Note: the PDK is modified. The flow below ran on IHP SG13G2 with a modified .lib file, in which the cells' delays, pin capacitances and power were randomly rescaled. The results are therefore not those of the original IHP SG13G2. The other PDK files (.lef, .gds, wire RC) are unchanged.

File: config.mk
export PLATFORM = ihp-sg13g2
export DESIGN_NAME = spi_regif
export DESIGN_NICKNAME = d
export VERILOG_FILES = /design/src/rtl/regif_pkg.sv /design/src/rtl/regif_meas_snap.sv /design/src/rtl/spi_regif.sv
export SDC_FILE = /design/constraint.sdc
export NUM_CORES = 1
export LEC_CHECK = 0
export ABC_AREA = 1
export ABC_CLOCK_PERIOD_IN_PS = 2800
export BUFFER_PORTS_ARGS = -buffer_cell sg13g2_buf_2
export CAP_MARGIN = 30
export CELL_PAD_IN_SITES_DETAIL_PLACEMENT = 0
export CELL_PAD_IN_SITES_GLOBAL_PLACEMENT = 1
export CORE_ASPECT_RATIO = 1.1
export CORE_MARGIN = 20
export CORE_UTILIZATION = 35
export CTS_CLUSTER_DIAMETER = 80
export DETAILED_ROUTE_END_ITERATION = 12
export LIB_FILES = /design/modified/sg13g2_stdcell_typ_1p20V_25C.lib
export PLACE_DENSITY_LB_ADDON = 0.1
export SETUP_SLACK_MARGIN = 0.15
export SLEW_MARGIN = 20
export SYNTH_ARGS = -nofsm -noshare
export SYNTH_HDL_FRONTEND = slang
export SYNTH_SLANG_ARGS = --single-unit
File: constraint.sdc
create_clock -name clk -period 2.8 [get_ports clk]
set_clock_uncertainty 0.2 [all_clocks]
set_input_delay 0.42 -clock clk [delete_from_list [all_inputs] [get_ports clk]]
set_output_delay 0.42 -clock clk [all_outputs]
set_load 0.02 [all_outputs]
File: src/rtl/regif_pkg.sv
// Shared definitions for the SPI register interface: register addresses,
// FSM states, CTRL bit positions and frame/response field layout.
package regif_pkg;

    localparam logic [2:0] ADDR_ID      = 3'd0;
    localparam logic [2:0] ADDR_CTRL    = 3'd1;
    localparam logic [2:0] ADDR_PER_LO  = 3'd2;
    localparam logic [2:0] ADDR_PER_HI  = 3'd3;
    localparam logic [2:0] ADDR_WID_LO  = 3'd4;
    localparam logic [2:0] ADDR_WID_HI  = 3'd5;
    localparam logic [2:0] ADDR_PCNT    = 3'd6;
    localparam logic [2:0] ADDR_SCRATCH = 3'd7;

    typedef enum logic [1:0] {
        ST_IDLE   = 2'd0,
        ST_ACTIVE = 2'd1,
        ST_EXEC   = 2'd2,
        ST_LOAD   = 2'd3
    } regif_state_e;

    localparam int CTRL_EN        = 0;
    localparam int CTRL_CLR       = 1;
    localparam int CTRL_ERRCLR    = 3;
    localparam int CTRL_PRESC_LSB = 4;

    // CLR and ERRCLR are action bits: they are never stored and read back 0.
    localparam logic [11:0] CTRL_STORE_MASK = 12'hFF5;

    localparam int FRM_WR       = 15;
    localparam int FRM_ADDR_MSB = 14;
    localparam int FRM_ADDR_LSB = 12;
    localparam int FRM_DATA_MSB = 11;

    localparam logic [11:0] PCNT_MAX = 12'hFFF;

endpackage

File: src/rtl/regif_meas_snap.sv
// Live and shadow copies of the measurement results. The shadow is loaded
// from the live registers so a PER_LO/PER_HI/WID_* read sequence is coherent.
module regif_meas_snap (
    input  logic        clk,
    input  logic        rst,
    input  logic [23:0] meas_period,
    input  logic [23:0] meas_width,
    input  logic        meas_valid,
    input  logic        snap_load,
    output logic [11:0] live_period_lo,
    output logic [11:0] shadow_period_hi,
    output logic [23:0] shadow_width
);

    logic [23:0] live_period_q;
    logic [23:0] live_width_q;
    logic [11:0] shadow_period_hi_q;
    logic [23:0] shadow_width_q;

    always_ff @(posedge clk) begin
        if (rst) begin
            live_period_q <= '0;
            live_width_q  <= '0;
        end else if (meas_valid) begin
            live_period_q <= meas_period;
            live_width_q  <= meas_width;
        end
    end

    // PER_LO is served from the live value, so only the period high half
    // needs a shadow. A same-cycle meas_valid is not seen by the shadow.
    always_ff @(posedge clk) begin
        if (rst) begin
            shadow_period_hi_q <= '0;
            shadow_width_q     <= '0;
        end else if (snap_load) begin
            shadow_period_hi_q <= live_period_q[23:12];
            shadow_width_q     <= live_width_q;
        end
    end

    assign live_period_lo   = live_period_q[11:0];
    assign shadow_period_hi = shadow_period_hi_q;
    assign shadow_width     = shadow_width_q;

endmodule

File: src/rtl/spi_regif.sv
// Register decode stage behind the 16-bit SPI slave shifter.
// Optional ACTIVE-state watchdog enabled by defining REGIF_TIMEOUT_EN.
module spi_regif
    import regif_pkg::*;
#(
    parameter logic [11:0] ID_VALUE    = 12'hA51,
    parameter int          TIMEOUT_CYC = 100000
) (
    input  logic         clk,
    input  logic         rst,
    input  logic         spi_sot,
    input  logic         spi_eot,
    input  logic [15:0]  spi_rx,
    output logic [15:0]  spi_tx,
    input  logic [23:0]  meas_period,
    input  logic [23:0]  meas_width,
    input  logic         meas_valid,
    input  logic         pulse_evt,
    output logic         ctrl_enable,
    output logic [7:0]   ctrl_prescale,
    output logic         ctrl_clear,
    output logic         err_flag,
    output regif_state_e dbg_state
);

    // Handshake: the shifter gives no back-pressure. sot/eot are single-cycle
    // strobes; spi_rx is valid only with eot, and spi_tx must be stable by the
    // next sot, which the shifter guarantees by keeping CS high >= 3 clk.

    regif_state_e state_q, state_d;

    logic        latch_frame;
    logic        exec_go;
    logic        load_go;
    logic        overrun;
    logic        timeout_hit;
    logic        timeout_err;

    logic [15:0] frame_q;
    logic [11:0] ctrl_q;
    logic        clear_q;
    logic        err_q;
    logic [11:0] pcnt_q;
    logic [11:0] scratch_q;
    logic [11:0] rdata_q;
    logic [2:0]  last_addr_q;
    logic [15:0] spi_tx_q;

    logic        frm_wr;
    logic [2:0]  frm_addr;
    logic [11:0] frm_data;
    logic [11:0] rdata_c;
    logic        ctrl_write;
    logic        snap_load;

    logic [11:0] live_period_lo;
    logic [11:0] shadow_period_hi;
    logic [23:0] shadow_width;

    assign frm_wr     = frame_q[FRM_WR];
    assign frm_addr   = frame_q[FRM_ADDR_MSB:FRM_ADDR_LSB];
    assign frm_data   = frame_q[FRM_DATA_MSB:0];
    assign ctrl_write = exec_go && frm_wr && (frm_addr == ADDR_CTRL);
    assign snap_load  = exec_go && !frm_wr && (frm_addr == ADDR_PER_LO);

`ifdef REGIF_TIMEOUT_EN
    localparam int TO_W = (TIMEOUT_CYC > 2) ? $clog2(TIMEOUT_CYC) : 1;

    logic [TO_W-1:0] to_cnt_q;

    always_ff @(posedge clk) begin
        if (rst) begin
            to_cnt_q <= '0;
        end else if (state_q == ST_ACTIVE && state_d == ST_ACTIVE && !overrun) begin
            to_cnt_q <= to_cnt_q + 1'b1;
        end else begin
            to_cnt_q <= '0;
        end
    end

    assign timeout_hit = (to_cnt_q == TO_W'(TIMEOUT_CYC - 1));
`else
    assign timeout_hit = 1'b0;
`endif

    always_ff @(posedge clk) begin
        if (rst) begin
            state_q <= ST_IDLE;
        end else begin
            state_q <= state_d;
        end
    end

    // A sot anywhere but IDLE is an overrun: it wins over every other action
    // in that cycle, so the pending frame never executes or loads spi_tx.
    always_comb begin
        state_d     = state_q;
        latch_frame = 1'b0;
        exec_go     = 1'b0;
        load_go     = 1'b0;
        overrun     = 1'b0;
        timeout_err = 1'b0;
        if (spi_sot && state_q != ST_IDLE) begin
            overrun = 1'b1;
            state_d = ST_ACTIVE;
        end else begin
            case (state_q)
                ST_IDLE: begin
                    if (spi_sot) state_d = ST_ACTIVE;
                end
                ST_ACTIVE: begin
                    if (spi_eot) begin
                        latch_frame = 1'b1;
                        state_d     = ST_EXEC;
                    end else if (timeout_hit) begin
                        timeout_err = 1'b1;
                        state_d     = ST_IDLE;
                    end
                end
                ST_EXEC: begin
                    exec_go = 1'b1;
                    state_d = ST_LOAD;
                end
                ST_LOAD: begin
                    load_go = 1'b1;
                    state_d = ST_IDLE;
                end
                default: state_d = ST_IDLE;
            endcase
        end
    end

    always_comb begin
        rdata_c = '0;
        case (frm_addr)
            ADDR_ID:      rdata_c = ID_VALUE;
            ADDR_CTRL:    rdata_c = ctrl_q;
            ADDR_PER_LO:  rdata_c = live_period_lo;
            ADDR_PER_HI:  rdata_c = shadow_period_hi;
            ADDR_WID_LO:  rdata_c = shadow_width[11:0];
            ADDR_WID_HI:  rdata_c = shadow_width[23:12];
            ADDR_PCNT:    rdata_c = pcnt_q;
            ADDR_SCRATCH: rdata_c = scratch_q;
            default:      rdata_c = '0;
        endcase
    end

    always_ff @(posedge clk) begin
        if (rst) begin
            frame_q     <= '0;
            ctrl_q      <= '0;
            clear_q     <= 1'b0;
            err_q       <= 1'b0;
            scratch_q   <= '0;
            rdata_q     <= '0;
            last_addr_q <= '0;
            spi_tx_q    <= '0;
        end else begin
            clear_q <= ctrl_write && frm_data[CTRL_CLR];
            if (latch_frame) frame_q <= spi_rx;
            if (ctrl_write) ctrl_q <= frm_data & CTRL_STORE_MASK;
            if (exec_go && frm_wr && frm_addr == ADDR_SCRATCH) scratch_q <= frm_data;
            if (exec_go) begin
                rdata_q     <= rdata_c;
                last_addr_q <= frm_addr;
            end
            if (overrun || timeout_err) begin
                err_q <= 1'b1;
            end else if (ctrl_write && frm_data[CTRL_ERRCLR]) begin
                err_q <= 1'b0;
            end
            if (load_go) spi_tx_q <= {last_addr_q, err_q, rdata_q};
        end
    end

    // Clear has priority so a pulse coinciding with ctrl_clear is dropped.
    always_ff @(posedge clk) begin
        if (rst || clear_q) begin
            pcnt_q <= '0;
        end else if (pulse_evt && pcnt_q != PCNT_MAX) begin
            pcnt_q <= pcnt_q + 12'd1;
        end
    end

    regif_meas_snap u_snap (
        .clk              (clk),
        .rst              (rst),
        .meas_period      (meas_period),
        .meas_width       (meas_width),
        .meas_valid       (meas_valid),
        .snap_load        (snap_load),
        .live_period_lo   (live_period_lo),
        .shadow_period_hi (shadow_period_hi),
        .shadow_width     (shadow_width)
    );

    assign spi_tx        = spi_tx_q;
    assign ctrl_enable   = ctrl_q[CTRL_EN];
    assign ctrl_prescale = ctrl_q[CTRL_PRESC_LSB +: 8];
    assign ctrl_clear    = clear_q;
    assign err_flag      = err_q;
    assign dbg_state     = state_q;

endmodule

File: ihp-sg13g2_excerpts/config.mk
# From ihp-sg13g2/config.mk (excerpt)
# The design's config.mk overrides what is set with ?=.
export DONT_USE_CELLS += \
sg13g2_lgcp_1 \
sg13g2_sighold \
sg13g2_slgcp_1 \
sg13g2_dfrbp_2
export CORE_MARGIN ?= 17.5
export PLACE_DENSITY ?= 0.65
export MIN_ROUTING_LAYER    ?= Metal2
export MAX_ROUTING_LAYER    ?= Metal5
File: ihp-sg13g2_excerpts/tech.lef
# From ihp-sg13g2/lef/sg13g2_tech.lef (excerpt)
LAYER Metal1
  TYPE ROUTING ;
  DIRECTION HORIZONTAL ;
  PITCH 0.42 ;
  WIDTH 0.16 ;
END Metal1
LAYER Metal2
  TYPE ROUTING ;
  DIRECTION VERTICAL ;
  PITCH 0.48 ;
  WIDTH 0.20 ;
END Metal2
LAYER Metal3
  TYPE ROUTING ;
  DIRECTION HORIZONTAL ;
  PITCH 0.42 ;
  WIDTH 0.20 ;
END Metal3
LAYER Metal4
  TYPE ROUTING ;
  DIRECTION VERTICAL ;
  PITCH 0.48 ;
  WIDTH 0.20 ;
END Metal4
LAYER Metal5
  TYPE ROUTING ;
  DIRECTION HORIZONTAL ;
  PITCH 0.42 ;
  WIDTH 0.20 ;
END Metal5
# From ihp-sg13g2/lef/sg13g2_stdcell.lef (excerpt)
SITE CoreSite
  CLASS CORE ;
  SIZE 0.48 BY 3.78 ;
END CoreSite
File: ihp-sg13g2_excerpts/setRC.tcl
# From ihp-sg13g2/setRC.tcl (excerpt)
# kohm/um and pF/um, for estimates until the routed wires are extracted.
set_layer_rc -layer Metal2 -resistance 2.53519E-03 -capacitance 1.69121E-04
set_layer_rc -layer Metal3 -resistance 1.54329E-03 -capacitance 1.82832E-04
set_layer_rc -layer Metal4 -resistance 6.31424E-04 -capacitance 1.66454E-04
set_layer_rc -layer Metal5 -resistance 6.84051E-04 -capacitance 8.57431E-05
set_wire_rc -signal -resistance 2.07259E-03 -capacitance 1.73072E-04
set_wire_rc -clock -resistance 2.48603E-03 -capacitance 1.44812E-04
File: ihp-sg13g2_excerpts/modified/cells.lib
/* Modified .lib (not the original IHP SG13G2 values) */
/* Excerpt of the modified library that the flow read. It holds, for a selection of cell families,
   the type with the most total area after synthesis (run 1). Some cells of the worst setup path
   after layout (run 1) are included. Some of that path's arcs have their delay table, with only the
   index points near the path's slews and loads. Of an arc's conditions, only those that set its
   delay on the path are kept. The other tables are samples, cut to their first index points.
   Everything else is left out. */
/* /design/modified/sg13g2_stdcell_typ_1p20V_25C.lib (modified) */
library (sg13g2_stdcell_typ_1p20V_25C) {
  delay_model : table_lookup;
  capacitive_load_unit (1,pf);
  leakage_power_unit : "1pW";
  time_unit : "1ns";
  voltage_unit : "1V";
  nom_voltage : 1.2;
  power_lut_template (POWER_7x7ds1) {
    variable_1 : input_transition_time;
    variable_2 : total_output_net_capacitance;
  }
  lu_table_template (TIMING_DELAY_7x7ds1) {
    variable_1 : input_net_transition;
    variable_2 : total_output_net_capacitance;
  }
  power_lut_template (passive_POWER_7x1ds1) {
    variable_1 : input_transition_time;
  }
  cell (sg13g2_a21oi_1) {
    area : 9.072;
    cell_leakage_power : 263.297;
    pin (Y) {
      direction : "output";
      function : "!((A1*A2)+B1)";
      max_capacitance : 0.3;
      timing () {
        related_pin : "B1";
        timing_sense : negative_unate;
        timing_type : combinational;
        when : "(A1 * !A2)";
        cell_fall (TIMING_DELAY_7x7ds1) {
          index_1 ("0.0186, 0.0966, 0.174");
          index_2 ("0.001, 0.0234");
          values ( \
            "0.016028, 0.0535342", \
            "0.0317149, 0.0867766", \
            "0.0400625, 0.111614" \
          );
        }
      }
      internal_power () {
        related_pin : "B1";
        rise_power (POWER_7x7ds1) {
          index_1 ("0.0186, 0.0966");
          index_2 ("0.001, 0.0234, 0.039");
          values ( \
            "0.00216068, 0.00259179, 0.00255202", \
            "0.00210341, 0.00235201, 0.00239829" \
          );
        }
      }
    }
    pin (A1) {
      direction : "input";
      capacitance : 0.00343587;
    }
    pin (A2) {
      direction : "input";
      capacitance : 0.00347642;
    }
    pin (B1) {
      direction : "input";
      capacitance : 0.00328125;
    }
  }
  cell (sg13g2_and3_1) {
    area : 12.7008;
    cell_leakage_power : 187.727;
    pin (X) {
      direction : "output";
      function : "(A*B*C)";
      max_capacitance : 0.3;
      timing () {
        related_pin : "A";
        timing_sense : positive_unate;
        timing_type : combinational;
        cell_rise (TIMING_DELAY_7x7ds1) {
          index_1 ("0.0186, 0.0966");
          index_2 ("0.001, 0.0234, 0.039");
          values ( \
            "0.0575363, 0.105925, 0.134061", \
            "0.077888, 0.126604, 0.154924" \
          );
        }
      }
    }
    pin (A) {
      direction : "input";
      capacitance : 0.00271322;
    }
    pin (B) {
      direction : "input";
      capacitance : 0.00269042;
    }
    pin (C) {
      direction : "input";
      capacitance : 0.00269905;
    }
  }
  cell (sg13g2_buf_1) {
    area : 7.2576;
    cell_leakage_power : 169.888;
    pin (X) {
      direction : "output";
      function : "A";
      max_capacitance : 0.3;
      timing () {
        related_pin : "A";
        timing_sense : positive_unate;
        timing_type : combinational;
        cell_fall (TIMING_DELAY_7x7ds1) {
          index_1 ("0.0186, 0.0966, 0.174, 0.3294, 0.6408");
          index_2 ("0.0234, 0.039, 0.0648");
          values ( \
            "0.0539455, 0.071387, 0.100084", \
            "0.071068, 0.0885425, 0.117263", \
            "0.081732, 0.099261, 0.128057", \
            "0.0972945, 0.114776, 0.143604", \
            "0.118636, 0.136135, 0.164895" \
          );
        }
      }
    }
    pin (A) {
      direction : "input";
      capacitance : 0.00224076;
    }
  }
  cell (sg13g2_dfrbpq_1) {
    area : 48.9888;
    cell_leakage_power : 689.197;
    pin (Q) {
      direction : "output";
      function : "IQ";
      max_capacitance : 0.3;
      timing () {
        related_pin : "CLK";
        timing_sense : non_unate;
        timing_type : rising_edge;
        cell_rise (TIMING_DELAY_7x7ds1) {
          index_1 ("0.0186, 0.0966");
          index_2 ("0.001, 0.0234");
          values ( \
            "0.139118, 0.197185", \
            "0.172556, 0.231135" \
          );
        }
      }
    }
    pin (CLK) {
      direction : "input";
      capacitance : 0.00301895;
      internal_power () {
        rise_power (passive_POWER_7x1ds1) {
          index_1 ("0.0186, 0.0966, 0.174");
          values ( \
            "0.00850604, 0.00820859, 0.00822891" \
          );
        }
      }
    }
    pin (D) {
      direction : "input";
      capacitance : 0.00154739;
    }
    pin (RESET_B) {
      direction : "input";
      capacitance : 0.00554446;
    }
    ff (IQ,IQN) {
      clear : "RESET_B'";
      clocked_on : "CLK";
      next_state : "D";
    }
  }
  cell (sg13g2_inv_1) {
    area : 5.4432;
    cell_leakage_power : 78.124;
    pin (Y) {
      direction : "output";
      function : "!(A)";
      max_capacitance : 0.3;
      timing () {
        related_pin : "A";
        timing_sense : negative_unate;
        timing_type : combinational;
        cell_fall (TIMING_DELAY_7x7ds1) {
          index_1 ("0.0186, 0.0966, 0.174");
          index_2 ("0.001, 0.0234");
          values ( \
            "0.00974306, 0.0353526", \
            "0.0194453, 0.0577465", \
            "0.0246993, 0.0744285" \
          );
        }
      }
    }
    pin (A) {
      direction : "input";
      capacitance : 0.0030395;
    }
  }
  cell (sg13g2_nand2_1) {
    area : 7.2576;
    cell_leakage_power : 160.866;
    pin (Y) {
      direction : "output";
      function : "!(A*B)";
      max_capacitance : 0.3;
    }
    pin (A) {
      direction : "input";
      capacitance : 0.00282821;
    }
    pin (B) {
      direction : "input";
      capacitance : 0.00291856;
    }
  }
  cell (sg13g2_nand3_1) {
    area : 9.072;
    pin (Y) {
      direction : "output";
      function : "!(A*B*C)";
      max_capacitance : 0.3;
      timing () {
        related_pin : "C";
        timing_sense : negative_unate;
        timing_type : combinational;
        cell_fall (TIMING_DELAY_7x7ds1) {
          index_1 ("0.174, 0.3294");
          index_2 ("0.0234, 0.039");
          values ( \
            "0.165121, 0.227596", \
            "0.194983, 0.261057" \
          );
        }
      }
    }
    pin (A) {
      direction : "input";
      capacitance : 0.00282217;
    }
    pin (B) {
      direction : "input";
      capacitance : 0.0029493;
    }
    pin (C) {
      direction : "input";
      capacitance : 0.00291959;
    }
  }
  cell (sg13g2_nor2_1) {
    area : 7.2576;
    cell_leakage_power : 89.5574;
    pin (Y) {
      direction : "output";
      function : "!(A+B)";
      max_capacitance : 0.3;
    }
    pin (A) {
      direction : "input";
      capacitance : 0.00386166;
    }
    pin (B) {
      direction : "input";
      capacitance : 0.00370721;
    }
  }
  cell (sg13g2_nor3_1) {
    area : 9.072;
    pin (Y) {
      direction : "output";
      function : "!(A+B+C)";
      max_capacitance : 0.3;
      timing () {
        related_pin : "C";
        timing_sense : negative_unate;
        timing_type : combinational;
        cell_rise (TIMING_DELAY_7x7ds1) {
          index_1 ("0.0186, 0.0966");
          index_2 ("0.0234, 0.039, 0.0648");
          values ( \
            "0.143306, 0.21981, 0.346123", \
            "0.159779, 0.236583, 0.363243" \
          );
        }
      }
    }
    pin (A) {
      direction : "input";
      capacitance : 0.00382394;
    }
    pin (B) {
      direction : "input";
      capacitance : 0.00383827;
    }
    pin (C) {
      direction : "input";
      capacitance : 0.00368143;
    }
  }
  cell (sg13g2_o21ai_1) {
    area : 9.072;
    cell_leakage_power : 163.366;
    pin (Y) {
      direction : "output";
      function : "!((A1+A2)*B1)";
      max_capacitance : 0.3;
      timing () {
        related_pin : "A2";
        timing_sense : negative_unate;
        timing_type : combinational;
        cell_rise (TIMING_DELAY_7x7ds1) {
          index_1 ("0.0186, 0.0966, 0.174");
          index_2 ("0.001, 0.0234");
          values ( \
            "0.0309964, 0.114673", \
            "0.0465856, 0.133556", \
            "0.0575273, 0.152001" \
          );
        }
      }
      internal_power () {
        related_pin : "B1";
        rise_power (POWER_7x7ds1) {
          index_1 ("0.0186, 0.0966, 0.174");
          index_2 ("0.001, 0.0234, 0.039");
          values ( \
            "0.00119104, 0.00155222, 0.00154686", \
            "0.00108318, 0.00138622, 0.00141363", \
            "0.00118746, 0.00128449, 0.00138039" \
          );
        }
      }
    }
    pin (A1) {
      direction : "input";
      capacitance : 0.00438302;
    }
    pin (A2) {
      direction : "input";
      capacitance : 0.00434278;
    }
    pin (B1) {
      direction : "input";
      capacitance : 0.00417252;
    }
  }
  cell (sg13g2_tiehi) {
    area : 7.2576;
    cell_leakage_power : 113.229;
    pin (L_HI) {
      direction : "output";
      function : "1";
    }
  }
}
(results with the modified .lib)
-- Word level (Yosys, flattened, before mapping)
Cells that the tools add are included.
- bits in registers: 169
- input bits: 70
- output and inout port bits: 29
- equality and inequality tests: 15
- reductions and logical operators: 18
- $add $sub $neg: 1
- muxes and demuxes: 15
- operator list (operator ; count):
    case mux 12 bit (8 select lines) ; 1
    adder 12 x 1 -> 12 bit (second input constant) ; 1
    == test 3 bit (second input constant) ; 4
    != test 12 bit (second input constant) ; 1
    2-to-1 mux 1 bit ; 11
    logical AND 1 bit ; 9
    case mux 2 bit (4 select lines) ; 1
    == test 3 x 2 -> 1 bit (second input constant) ; 2
    != test 3 bit (second input constant) ; 2
    == test 2 bit (second input constant) ; 2
    2-to-1 mux 2 bit ; 2
    != test 2 bit (second input constant) ; 2
    AND reduction 2 bit ; 2
    nonzero test 2 bit ; 2
    == test 3 x 1 -> 1 bit (second input constant) ; 1
    logical NOT 3 bit ; 1
    == test 2 x 1 -> 1 bit (second input constant) ; 1
    logical NOT 2 bit ; 1
    OR reduction 2 bit ; 1
    logical NOT 1 bit ; 1
    logical OR 1 bit ; 1

-- Logic depth before layout (Yosys ltp)
Gate-level depths: netlist (run 1).
- depth in word-level cells: 8
- mapped depth: 10
- gate-level depth less buffers: 9

-- Hierarchy
A second synthesis (run 1) with hierarchy kept.
- cell total of the unflattened synthesis: 887
- area total of the unflattened synthesis: 14944.3 sq um
- by module, submodules not included (module ; sequential area each (sq um) ; times used ; area an instance (sq um) ; cells an instance):
    spi_regif ; 4164.0 ; 1 ; 7693.9 ; 509
    regif_meas_snap ; 4115.1 ; 1 ; 7250.3 ; 378

-- Worst setup path before layout (run 1)
Ideal clock, no wire load.
- path type: input to register
- from: input spi_sot
- to: register ctrl_q[0]
- cell stages on the path: 7
- arrival time: 0.765 ns
- slack: 1.729 ns
- library setup time: 0.107 ns
- path buffers: 1
- required time: 2.493 ns
- path through: nor2_2 > inv_1 > nor2_1 > nand2_1 > buf_2 > o21ai_1 > a21oi_1
- cells in the longest elaborated chain, start to end: 4
- ends and longest elaborated chain (item ; RTL line ; text):
    start: declaration ; spi_regif.sv:11 ; input logic spi_sot,
    logical AND 1 bit ; spi_regif.sv:103 ; if (spi_sot && state_q != ST_IDLE) begin
    2-to-1 mux 1 bit ; spi_regif.sv:103 ;
    logical AND 1 bit (2 in series) ; spi_regif.sv:63 ; assign ctrl_write = exec_go && frm_wr && (frm_addr == ADDR_CTRL);
    end signal: assignment ; spi_regif.sv:161 ; if (ctrl_write) ctrl_q <= frm_data & CTRL_STORE_MASK;
    end: declaration ; spi_regif.sv:40 ; logic [11:0] ctrl_q;
No other way between the ends.
A chain may end at the register's enable or synchronous reset.

-- Final worst setup path (run 1)
- from: register frame_q[13]
- to: register u_snap.shadow_width_q[5], in the netlist u_snap.shadow_width[5]
- cells in the longest elaborated chain, start to end: 2
- ends and longest elaborated chain (item ; RTL line ; text):
    start: declaration ; spi_regif.sv:39 ; logic [15:0] frame_q;
    start signal: assignment ; spi_regif.sv:160 ; if (latch_frame) frame_q <= spi_rx;
    == test 3 x 2 -> 1 bit ; spi_regif.sv:64 ; assign snap_load = exec_go && !frm_wr && (frm_addr == ADDR_PER_LO);
    logical AND 1 bit ; spi_regif.sv:64 ;
    end signal: assignment ; regif_meas_snap.sv:38 ; shadow_width_q <= live_width_q;
    end: declaration ; regif_meas_snap.sv:18 ; logic [23:0] shadow_width_q;
No other way between the ends.

-- Use of the excerpt's cells after synthesis (run 1)
- cells by type (cell type ; count ; area (sq um)):
    dfrbpq_1 ; 169 ; 8279.1
    a21oi_1 ; 160 ; 1451.5
    o21ai_1 ; 158 ; 1433.4
    inv_1 ; 164 ; 892.7
    buf_1 ; 61 ; 442.7
    nand2_1 ; 40 ; 290.3
    nor2_1 ; 28 ; 203.2
    nand3_1 ; 14 ; 127.0
    nor3_1 ; 11 ; 99.8
    and3_1 ; 2 ; 25.4
    tiehi ; 1 ; 7.3
    other types (13) ; 65 ; 732.1
    all cells ; 873 ; 13984.5

-- Slew, load and delay along the final worst setup path (run 1)
With extracted wires. A load is pins plus wire; the timer also models wire resistance, so a delay can differ from the table's value at that load.
- path type: register to register
- clock arrival at the launching flip-flop: 0.1663 ns
- arcs (cell type ; arc ; transitions ; wire delay to the input (ns) ; input transition (ns) ; load (pF) ; arc delay (ns)):
    dfrbpq_1 ; CLK->Q ; rise->rise ; 0.0000 ; 0.0132 ; 0.0224 ; 0.1923
    inv_1 ; A->Y ; rise->fall ; 0.0001 ; 0.0872 ; 0.0209 ; 0.0508
    nor3_1 ; C->Y ; fall->rise ; 0.0001 ; 0.0420 ; 0.0353 ; 0.2062
    nand3_1 ; C->Y ; rise->fall ; 0.0006 ; 0.2583 ; 0.0353 ; 0.2298
    buf_1 ; A->X ; fall->fall ; 0.0012 ; 0.2089 ; 0.0266 ; 0.0887
    buf_1 ; A->X ; fall->fall ; 0.0002 ; 0.0452 ; 0.0337 ; 0.0710
    buf_1 ; A->X ; fall->fall ; 0.0003 ; 0.0550 ; 0.0356 ; 0.0754
    buf_1 ; A->X ; fall->fall ; 0.0004 ; 0.0578 ; 0.0297 ; 0.0694
    o21ai_1 ; A2->Y ; fall->rise ; 0.0002 ; 0.0490 ; 0.0040 ; 0.0483
    a21oi_1 ; B1->Y ; rise->fall ; 0.0000 ; 0.0414 ; 0.0041 ; 0.0265
- arrival time: 1.2278 ns
- required time: 2.6622 ns
- slack: 1.4344 ns

(results with the modified .lib)
==> impl_results.md, run 1 <==
* Via density per instance at 5.26
* Post-detail-place hpwl at 23.3 mm
* Register area at approximately 8300 sq um
* Setup TNS at 0 ns
* Power per standard cell area at 318 nW/um^2
* CTS sink count at 169
* Area of the multi-input gates at 4310 sq um
* Post-route standard cell area excluding fillers at 17700 sq um
* Status: finished with violations
* Buffer count from post-CTS setup fixing at 0
* Y dimension of the die at between 200 and 250 um
* Reg-to-reg setup timing slack at approximately 1.4 ns
* Worst Reg-to-Reg Cells at 9
* Category of cells accounting for the largest share of critical-path delay: simple AND/OR/NAND/NOR gates
* Top library cells by usage in the layout, fill and taps aside: sg13g2_inv_1, sg13g2_dfrbpq_1, sg13g2_tiehi, sg13g2_a21oi_1, sg13g2_o21ai_1
* Total number of cells along the worst setup path at 9
* Number of storage elements in the synthesis netlist at 169
* Net total in the final layout at 1273
* Unique masters post-synth at 24
* Max incr delay on CP at 0.23 ns
* Total of fill cells in the finished design at 2398
* Worst setup path endpoint: u_snap.shadow_width[5]$_SDFFE_PP0P_
* Clock Latency Late Sink at 0.17 ns
* H-tree level count at 5
* Switching part of the total power at 0.178
* Critical path buffers and inverters at 5
* Placed instance area at 16200 sq um
* Initial Utilization at 0.360
* Aggregate global routing overflow at 0
* Worst-path clk slew at 0.01 ns
* Total leakage power at 2620 nW
* Capturing point of the worst reg2reg path: u_snap.shadow_width[5]$_SDFFE_PP0P_
* Global-route total usage across every layer at 0.0691
* Drt initial violations at ~250
* Final Hold Fails at 0
* Final wirelength at approximately 29 mm
* Antenna diode count at 0
* Critical Path Slowest Stage Cell: sg13g2_nand3_1
* Core region area at around 39000 sq um
* Proportion of power drawn by combinational gates at 0.039
* Io pins at 99
* Via count at 6359
* Count of final max-slew check failures at 0
* Clock tree root driver cell: sg13g2_buf_8
* Part of the power in registers at 0.466
* Worst Setup Slack post-DPL at 1.32 ns
* Number of global-route vias before repair at about 6.7k
* Power spent charging and discharging nets at 1.00 mW
* Avg Inst Size Synth at 16.0 sq um
* Max-cap violation count at 0
* Rel. slew slack at 0.896
* Worst hold-check path type: reg2reg
* Required time reported for the critical path endpoint at between 2 and 3 ns
* Max-fanout violation count at 1
* First-pass GRT wire length at around 45 mm
* CTS resizes at 0
* Largest fanout on the critical path at 7
* Final Wtd Congestion at a little over 0.5
* Layout cell share with drive strength beyond 1 at 0.130
* Violated checks: max-fanout violations
* Clock share of power at 0.495
* Main synth FF type: sg13g2_dfrbpq_1
* Number of CTS-inserted buffers at 49
* Final setup violation count at 0
* Reg2reg start: frame_q[13]$_SDFFE_PP0P_
* CP Launch Type: register
* Nature of the critical path endpoint: register
* Worst path cell trace: inv_1 > nor3_1 > nand3_1 > buf_1 > buf_1 > buf_1 > buf_1 > o21ai_1 > a21oi_1
* Synthesis-to-finish area growth at 26.8%
* Initial antenna violation count at 0
* Final cell count without fillers at 1210
* Maximum operating frequency at 732 MHz
* TritonCTS clock tree: built
* Most common library cell in the layout ignoring fill and taps: sg13g2_inv_1
* Row Count at 54
* Worst Setup Path Type: reg2reg
* Share of the yosys chip area belonging to registers at 0.592
* Synthesized netlist cell count at 873
* Min Tclk post-route at 1.37 ns
* Number of DRC violations after detailed routing at 0
* Cell internal power dissipation at around 4.6 mW
* Total number of yosys warnings at 1
* Wire length per cell after detailed routing at 24.3 um
* Worst path setup slack after routing at 1.43 ns
* Detailed-router iteration count before antenna repair at 4
* Number of buffer cells added on primary ports at 98
* Clk buf depth at 3
* Data arrival time of the worst path at 1.23 ns
* Antenna-violating nets left at 0
* Slew at the pin with the worst max-slew slack at 0.262 ns
* First element of the critical path: frame_q[13]$_SDFFE_PP0P_
* Largest net degree at the start of global routing at 17
* X dimension of the die at about 230 um
* Period Utilization, post-route at 0.488
* Largest voltage drop on the vdd net at ~11 mV
* Most repeated library cell on the critical path: sg13g2_buf_1
* Hold Path Origin: spi_tx[8]$_SDFFE_PP0P_
* Die Area at 57600 sq um
* Cell area after synthesis at 14000 sq um
* Number of cells after detailed placement at 1152
* Hold_buf cts at 0
* RSZ-0062 raised after global routing: false
* Number of well taps at 0
## power by group through the flow
| stage | clock [mW] | combinational [mW] | sequential [mW] |
|---|---|---|---|
| 5_1_grt | 2.92 | 0.253 | 2.63 |
| 2_1_floorplan | 0 | 0.135 | 2.62 |
| 3_5_place_dp | 0 | 0.218 | 2.64 |
| 3_3_place_gp | 0 | 0.218 | 2.64 |
| 4_1_cts | 2.82 | 0.220 | 2.63 |
| 6_report | 2.79 | 0.221 | 2.62 |
## cell type report
cell class,instances,area share
Clock buffer,49,0.0849
Clock inverter,9,0.00276
Inverter,164,0.0504
Multi-Input combinational cell,473,0.243
Sequential cell,169,0.467
Tie cell,169,0.0692
Timing Repair Buffer,177,0.0825
## kinds of logic after synthesis
family / synth area share
DFF: 0.592
AOI/OAI and AO/OA: 0.231
other: 0.000519
and+or+nand+nor: 0.0775
buffers and inverters: 0.0991
## layer usage
layer   track usage  up-vias  routed length [um]
Metal5            0        -                   0
Metal1            -     3527                   -
Metal4            0        0                 740
Metal2        0.173     2758               15400
Metal3        0.111       74               13200
## state kept, by name, indices dropped and copies added, names as in the netlist, 2 cells and up
register	cells
u_snap.shadow_width	24
frame_q	16
u_snap.live_period_q	24
u_snap.live_width_q	24
pcnt_q	12
rdata_q	12
spi_tx	16
ctrl_q	10
dbg_state	2
scratch_q	12
u_snap.shadow_period_hi	12
last_addr_q	3
## stage by stage
step	util	power, mW	hold WS (ns)
floorplan	-	2.76	0.0117
global placement	0.417	2.85	0.0205
detailed placement	0.417	2.85	0.0205
CTS	0.457	5.67	0.0244
global route	0.457	5.81	0.0338
finish	0.457	5.63	0.0218
## tightest hold or removal path: stages (launching register included)
cell and delay, ns:
sg13g2_dfrbpq_1 0.15, sg13g2_inv_1 0.02, sg13g2_a21oi_1 0.03
## cells in the mapped netlist (2+ instances only)
cell type / count / share of area
sg13g2_and3_1: 2 / 0.0018
sg13g2_nor2b_2: 4 / 0.0036
sg13g2_nor3_2: 3 / 0.0035
sg13g2_nand2_1: 40 / 0.021
sg13g2_nand3_1: 14 / 0.0091
sg13g2_nand2_2: 2 / 0.0016
sg13g2_inv_1: 164 / 0.064
sg13g2_nor2b_1: 8 / 0.0052
sg13g2_nor3_1: 11 / 0.0071
sg13g2_nor2_1: 28 / 0.015
sg13g2_o21ai_1: 158 / 0.10
sg13g2_buf_2: 4 / 0.0026
sg13g2_nor4_1: 3 / 0.0023
sg13g2_a21oi_1: 160 / 0.10
sg13g2_a22oi_1: 25 / 0.019
sg13g2_a221oi_1: 5 / 0.0052
sg13g2_buf_1: 61 / 0.032
sg13g2_nand4_1: 7 / 0.0054
sg13g2_dfrbpq_1: 169 / 0.59
## worst min path at each step
stage,cells past startpoint,slack (ns),endpoint
2_1_floorplan,2,0.01,ctrl_clear$_SDFF_PP0_
3_3_place_gp,2,0.02,u_snap.shadow_period_hi[9]$_SDFFE_PP0P_
3_5_place_dp,2,0.02,spi_tx[14]$_SDFFE_PP0P_
4_1_cts,2,0.02,spi_tx[14]$_SDFFE_PP0P_
5_1_grt,2,0.03,spi_tx[2]$_SDFFE_PP0P_
6_report,2,0.02,spi_tx[8]$_SDFFE_PP0P_
Power figures use the tool's default switching activity.
==> run 2: changes to the inputs <==
Settings changed: ABC_CLOCK_PERIOD_IN_PS 2800 to 1100.
Clock period 2.8 ns to 1.1 ns, I/O delays scaled along.
(results with the modified .lib)
==> impl_results.md, run 2 (synthesis gave the netlist of run 1 again) <==
* Most common library cell in the layout ignoring fill and taps: sg13g2_tiehi
* Worst-path clk slew at 0.01 ns (about the same)
* Global-route total usage across every layer at 0.0724 (+0.00329)
* Worst hold-check path type: in2reg
* Final Wtd Congestion at 0.505 (-0.12%)
* Worst Setup Path Type: reg2reg
* First-pass GRT wire length at 48.0 mm (+6.0%)
* Net total in the final layout at 1443 (+13%)
* Number of well taps at 0 (unchanged)
* Setup TNS at 0 ns (unchanged)
* Aggregate global routing overflow at 0 (unchanged)
* Largest fanout on the critical path at 6 (-1)
* Min Tclk post-route at 0.995 ns (-0.371 ns)
* Core region area at 38800 sq um (unchanged)
* Drt initial violations at 257 (+2.0%)
* Slew at the pin with the worst max-slew slack at 0.180 ns (-0.0818 ns)
* Antenna-violating nets left at 0 (unchanged)
* Period Utilization, post-route at 0.904 (+0.417)
* Worst path setup slack after routing at 0.105 ns (-1.33 ns)
* Required time reported for the critical path endpoint at 0.97 ns (-1.69 ns)
* Final Hold Fails at 0 (unchanged)
* Die Area at 57600 sq um (unchanged)
* Antenna diode count at 0 (unchanged)
* CP Launch Type: register
* Number of global-route vias before repair at 7282 (+8.4%)
* Largest voltage drop on the vdd net at 11.2 mV (-1.4%)
* Clock Latency Late Sink at 0.17 ns (about the same)
* Number of buffer cells added on primary ports at 98 (unchanged)
* Via density per instance at 5.10 (-2.9%)
* Final setup violation count at 0 (unchanged)
* Io pins at 99 (unchanged)
* Initial Utilization at 0.360 (unchanged)
* Max-fanout violation count at 1 (unchanged)
* Status: finished with violations
* Number of DRC violations after detailed routing at 0 (unchanged)
* Number of CTS-inserted buffers at 49 (unchanged)
* Synthesis-to-finish area growth at 44.0%
* Data arrival time of the worst path at 0.87 ns (-0.36 ns)
* Power per standard cell area at 725 nW/um^2 (+130%)
* Maximum operating frequency at 1010 MHz (+37%)
* Worst hold margin at 0.00807 ns (-0.0137 ns)
* Total leakage power at 2390 nW (-8.8%)
* Nature of the critical path endpoint: register
* Count of final max-slew check failures at 0 (unchanged)
* Largest net degree at the start of global routing at 17 (unchanged)
* Layout cell share with drive strength beyond 1 at 0.175 (+0.0455)
* Post-detail-place hpwl at 24.1 mm (+3.2%)
* Y dimension of the die at 250 um (unchanged)
* X dimension of the die at 231 um (unchanged)
* Violated checks: max-fanout violations
* TritonCTS clock tree: built
* Wire length per cell after detailed routing at 23.0 um (-5.5%)
* Worst Setup Slack post-DPL at 0.0542 ns (-1.27 ns)
* Max-cap violation count at 0 (unchanged)
* Clk buf depth at 3 (unchanged)
* H-tree level count at 5 (unchanged)
* Detailed-router iteration count before antenna repair at 4 (unchanged)
* Rel. slew slack at 0.928 (+0.0326)
* Row Count at 54 (unchanged)
* Clock tree root driver cell: sg13g2_buf_8
* RSZ-0062 raised after global routing: true
* Via count at 7045 (+11%)
* Initial antenna violation count at 0 (unchanged)
* CTS sink count at 169 (unchanged)
* Top library cells by usage in the layout, fill and taps aside: sg13g2_tiehi, sg13g2_inv_1, sg13g2_dfrbpq_1, sg13g2_a21oi_1, sg13g2_o21ai_1
* Final wirelength at 31.7 mm (+7.9%)
[run 2: worst paths after layout]
kind	slack [ns]	end	start	cells past startpoint
worst max register to register	0.11	pcnt_q[3]$_SDFFE_PP0P_	pcnt_q[1]$_SDFFE_PP0P_	10
worst min-delay path	0.008	u_snap.live_width_q[18]$_SDFFE_PP0P_	meas_valid	3
worst min register to register	0.02	spi_tx[6]$_SDFFE_PP0P_	spi_tx[6]$_SDFFE_PP0P_	2
worst max-delay path	0.11	pcnt_q[3]$_SDFFE_PP0P_	pcnt_q[1]$_SDFFE_PP0P_	10
[run 2: worst max-delay path, cell delays in order, from the launching register on]
cell and delay, ns:
sg13g2_dfrbpq_2 0.16, sg13g2_nand2_2 0.04, sg13g2_nor3_2 0.06, sg13g2_nand3_1 0.06, sg13g2_buf_2 0.05, sg13g2_nor3_2 0.05
sg13g2_nand3_1 0.05, sg13g2_buf_2 0.05, sg13g2_nor2b_2 0.08, sg13g2_o21ai_1 0.05, sg13g2_nor2b_1 0.04
[run 2: metal layers]
metal | vias up | routed length [um] | global-route usage
Metal1 | 3876 | - | -
Metal2 | 3078 | 17100 | 0.183
Metal3 | 91 | 13800 | 0.115
Metal4 | 0 | 831 | 0
Metal5 | - | 0 | 0
[run 2: final cells by class]
class	instances	area, sq um
Sequential cell	169	8300
Multi-Input combinational cell	473	4410
Tie cell	169	1230
Inverter	164	911
Clock inverter	9	49.0
Timing Repair Buffer	347	3740
Clock buffer	50	1510
Fill cell	2257	18700
[run 2: through the flow]
stage	area, sq um	util	instances	total power, mW
final	20100	0.519	1381	14.6
after global routing	20100	0.519	1381	15.0
after CTS	19600	0.505	1342	14.7
after detailed placement	16500	0.425	1183	7.29
after global placement	16500	0.425	1183	7.29
after floorplan	15200	-	1041	7.02
[run 2: repair_timing]
item	4_1_cts	5_1_grt
endpoints found under the setup margin	69	92
pin swaps	9	27
setup buffers	19	39
endpoints found under the hold margin	80	0
hold buffers	81	0
gates resized for setup	21	50
[run 2: report_power, final]
group          total (mW)  switching [mW]  internal, mW
registers            6.68          0.0872          6.59
logic               0.843           0.424         0.419
clock network        7.08            2.06          5.02
total                14.6            2.57          12.0
==> run 3: changes to the inputs <==
Settings changed: PLACE_DENSITY from default to 0.7, PLACE_DENSITY_LB_ADDON 0.1 to default.
(results with the modified .lib)
==> impl_results.md, run 3 (synthesis gave the netlist of run 1 again) <==
* Status: finished with violations
* Violated checks: max-fanout violations
* Io pins at 99 (unchanged)
* Period Utilization, post-route at 0.942 (+0.0373)
* X dimension of the die at 231 um (unchanged)
* Worst Setup Path Type: reg2reg
* Count of final max-slew check failures at 0 (unchanged)
* Global-route total usage across every layer at 0.0720 (-0.000434)
* Synthesis-to-finish area growth at 45.6%
* Max-cap violation count at 0 (unchanged)
* Capturing point of the worst reg2reg path: pcnt_q[5]$_SDFFE_PP0P_
* Setup TNS at 0 ns (unchanged)
* Final setup violation count at 0 (unchanged)
* Detailed-router iteration count before antenna repair at 4 (unchanged)
* Number of global-route vias before repair at 7582 (+4.1%)
* Placed instance area at 16500 sq um (+0.13%)
* Initial antenna violation count at 0 (unchanged)
* Largest voltage drop on the vdd net at 28.0 mV (+150%)
* Data arrival time of the worst path at 0.91 ns (+0.04 ns)
* Layout cell share with drive strength beyond 1 at 0.181 (+0.00600)
* Drt initial violations at 278 (+8.2%)
* First-pass GRT wire length at 48.1 mm (+0.24%)
* Number of buffer cells added on primary ports at 98 (unchanged)
* Row Count at 54 (unchanged)
* Top library cells by usage in the layout, fill and taps aside: sg13g2_tiehi, sg13g2_inv_1, sg13g2_dfrbpq_1, sg13g2_o21ai_1, sg13g2_a21oi_1
* Most common library cell in the layout ignoring fill and taps: sg13g2_tiehi
* Largest fanout on the critical path at 3 (-3)
* Number of CTS-inserted buffers at 49 (unchanged)
* Maximum operating frequency at 965 MHz (-4.0%)
* Post-route standard cell area excluding fillers at 20400 sq um (+1.1%)
* Via count at 7181 (+1.9%)
* H-tree level count at 5 (unchanged)
* Core region area at 38800 sq um (unchanged)
* Via density per instance at 5.10 (about the same)
* Antenna diode count at 0 (unchanged)
* Final wirelength at 31.4 mm (-1.0%)
* Slew at the pin with the worst max-slew slack at 0.166 ns (-0.0135 ns)
* Net total in the final layout at 1469 (+1.8%)
* Clock Latency Late Sink at 0.18 ns (about the same)
* TritonCTS clock tree: built
* Total leakage power at 2390 nW (about the same)
* Worst hold-check path type: reg2reg
* Antenna-violating nets left at 0 (unchanged)
* CP Launch Type: register
* Post-detail-place hpwl at 22.8 mm (-5.1%)
* Clk buf depth at 3 (unchanged)
* Aggregate global routing overflow at 0 (unchanged)
* CTS sink count at 169 (unchanged)
* Number of cells after detailed placement at 1186 (+0.25%)
* Worst Setup Slack post-DPL at 0.0428 ns (-0.0114 ns)
* Number of well taps at 0 (unchanged)
* Worst-path clk slew at 0.01 ns (about the same)
* Reg-to-reg setup timing slack at 0.06 ns (-0.04 ns)
* RSZ-0062 raised after global routing: true
* Worst setup path endpoint: pcnt_q[5]$_SDFFE_PP0P_
* Rel. slew slack at 0.934 (+0.00540)
* Reg2reg start: pcnt_q[2]$_SDFFE_PP0P_
* Max-fanout violation count at 1 (unchanged)
* Final Hold Fails at 0 (unchanged)
* Worst hold path stage count at 2 (-1)
* Wire length per cell after detailed routing at 22.3 um (-2.8%)
* Initial Utilization at 0.360 (unchanged)
* Utilization of the core after routing at 0.525 (+0.00566)
* Required time reported for the critical path endpoint at 0.97 ns (about the same)
* Final Wtd Congestion at 0.518 (+2.5%)
* Power per standard cell area at 717 nW/um^2 (-1.1%)
* First element of the critical path: pcnt_q[2]$_SDFFE_PP0P_
* Nature of the critical path endpoint: register
* Y dimension of the die at 250 um (unchanged)
* Worst path setup slack after routing at 0.0640 ns (-0.0411 ns)
* Worst Reg-to-Reg Cells at 15 (+5)
* Min Tclk post-route at 1.04 ns (+0.0411 ns)
* Clock tree root driver cell: sg13g2_buf_8
* Final cell count without fillers at 1407 (+1.9%)
* Number of DRC violations after detailed routing at 0 (unchanged)
* Largest net degree at the start of global routing at 17 (unchanged)
* Die Area at 57600 sq um (unchanged)
run 3: metal layers:
layer   wire, um  share of wire  global-route usage  up-vias
Metal3     13500           0.43               0.115      121
Metal1         -              -                   -     3920
Metal4       848          0.027             0.00138        2
Metal5         2       0.000064                   0        -
Metal2     17000           0.54               0.179     3138
run 3: area by class of cell:
type                       count  area, sq um
timing repair buffer         373         3950
tie                          169         1230
inverter                     164          909
fill                        2221        18400
clock inverter                 9         49.0
sequential                   169         8290
clock buffer                  50         1510
multi-input combinational    473         4430
run 3: stage by stage:
stage / total power, mW / hold WS (ns)
2_1_floorplan: 7.02 / 0.0117
3_3_place_gp: 7.29 / 0.0204
3_5_place_dp: 7.29 / 0.0217
4_1_cts: 14.6 / 0.000548
5_1_grt: 15.1 / 0.0127
6_report: 14.6 / 0.0222
run 3: report_power, final:
part	total, mW	switching, mW	internal (mW)
sequential	6.68	0.0854	6.59
combinational	0.840	0.430	0.410
clock	7.08	2.06	5.02
total	14.6	2.58	12.0
run 3: worst min path at each step:
| stage | start | end |
|---|---|---|
| floorplan | frame_q[1]$_SDFFE_PP0P_ | ctrl_clear$_SDFF_PP0_ |
| global placement | spi_tx[7]$_SDFFE_PP0P_ | spi_tx[7]$_SDFFE_PP0P_ |
| detailed placement | spi_tx[10]$_SDFFE_PP0P_ | spi_tx[10]$_SDFFE_PP0P_ |
| CTS | meas_valid | u_snap.live_period_q[8]$_SDFFE_PP0P_ |
| global route | meas_period[19] | u_snap.live_period_q[19]$_SDFFE_PP0P_ |
| finish | spi_tx[10]$_SDFFE_PP0P_ | spi_tx[10]$_SDFFE_PP0P_ |
run 3: worst max-delay path: stages (launching register included):
cell and delay [ns]:
sg13g2_dfrbpq_2 0.16, sg13g2_inv_1 0.04, sg13g2_nor3_2 0.06, sg13g2_buf_2 0.04
sg13g2_buf_2 0.03, sg13g2_buf_1 0.03, sg13g2_buf_2 0.03, sg13g2_buf_1 0.03
sg13g2_buf_1 0.03, sg13g2_buf_2 0.03, sg13g2_buf_2 0.03, sg13g2_buf_1 0.03
sg13g2_and3_2 0.09, sg13g2_nand3_1 0.05, sg13g2_nand2_1 0.03, sg13g2_nor2_1 0.02
run 3: repair_timing:
action	in CTS	in global routing
setup buffers	60	25
hold buffers	75	2
pin swaps	17	29
hold endpoints to repair	77	6
setup endpoints to repair	48	51
resized for setup	32	54
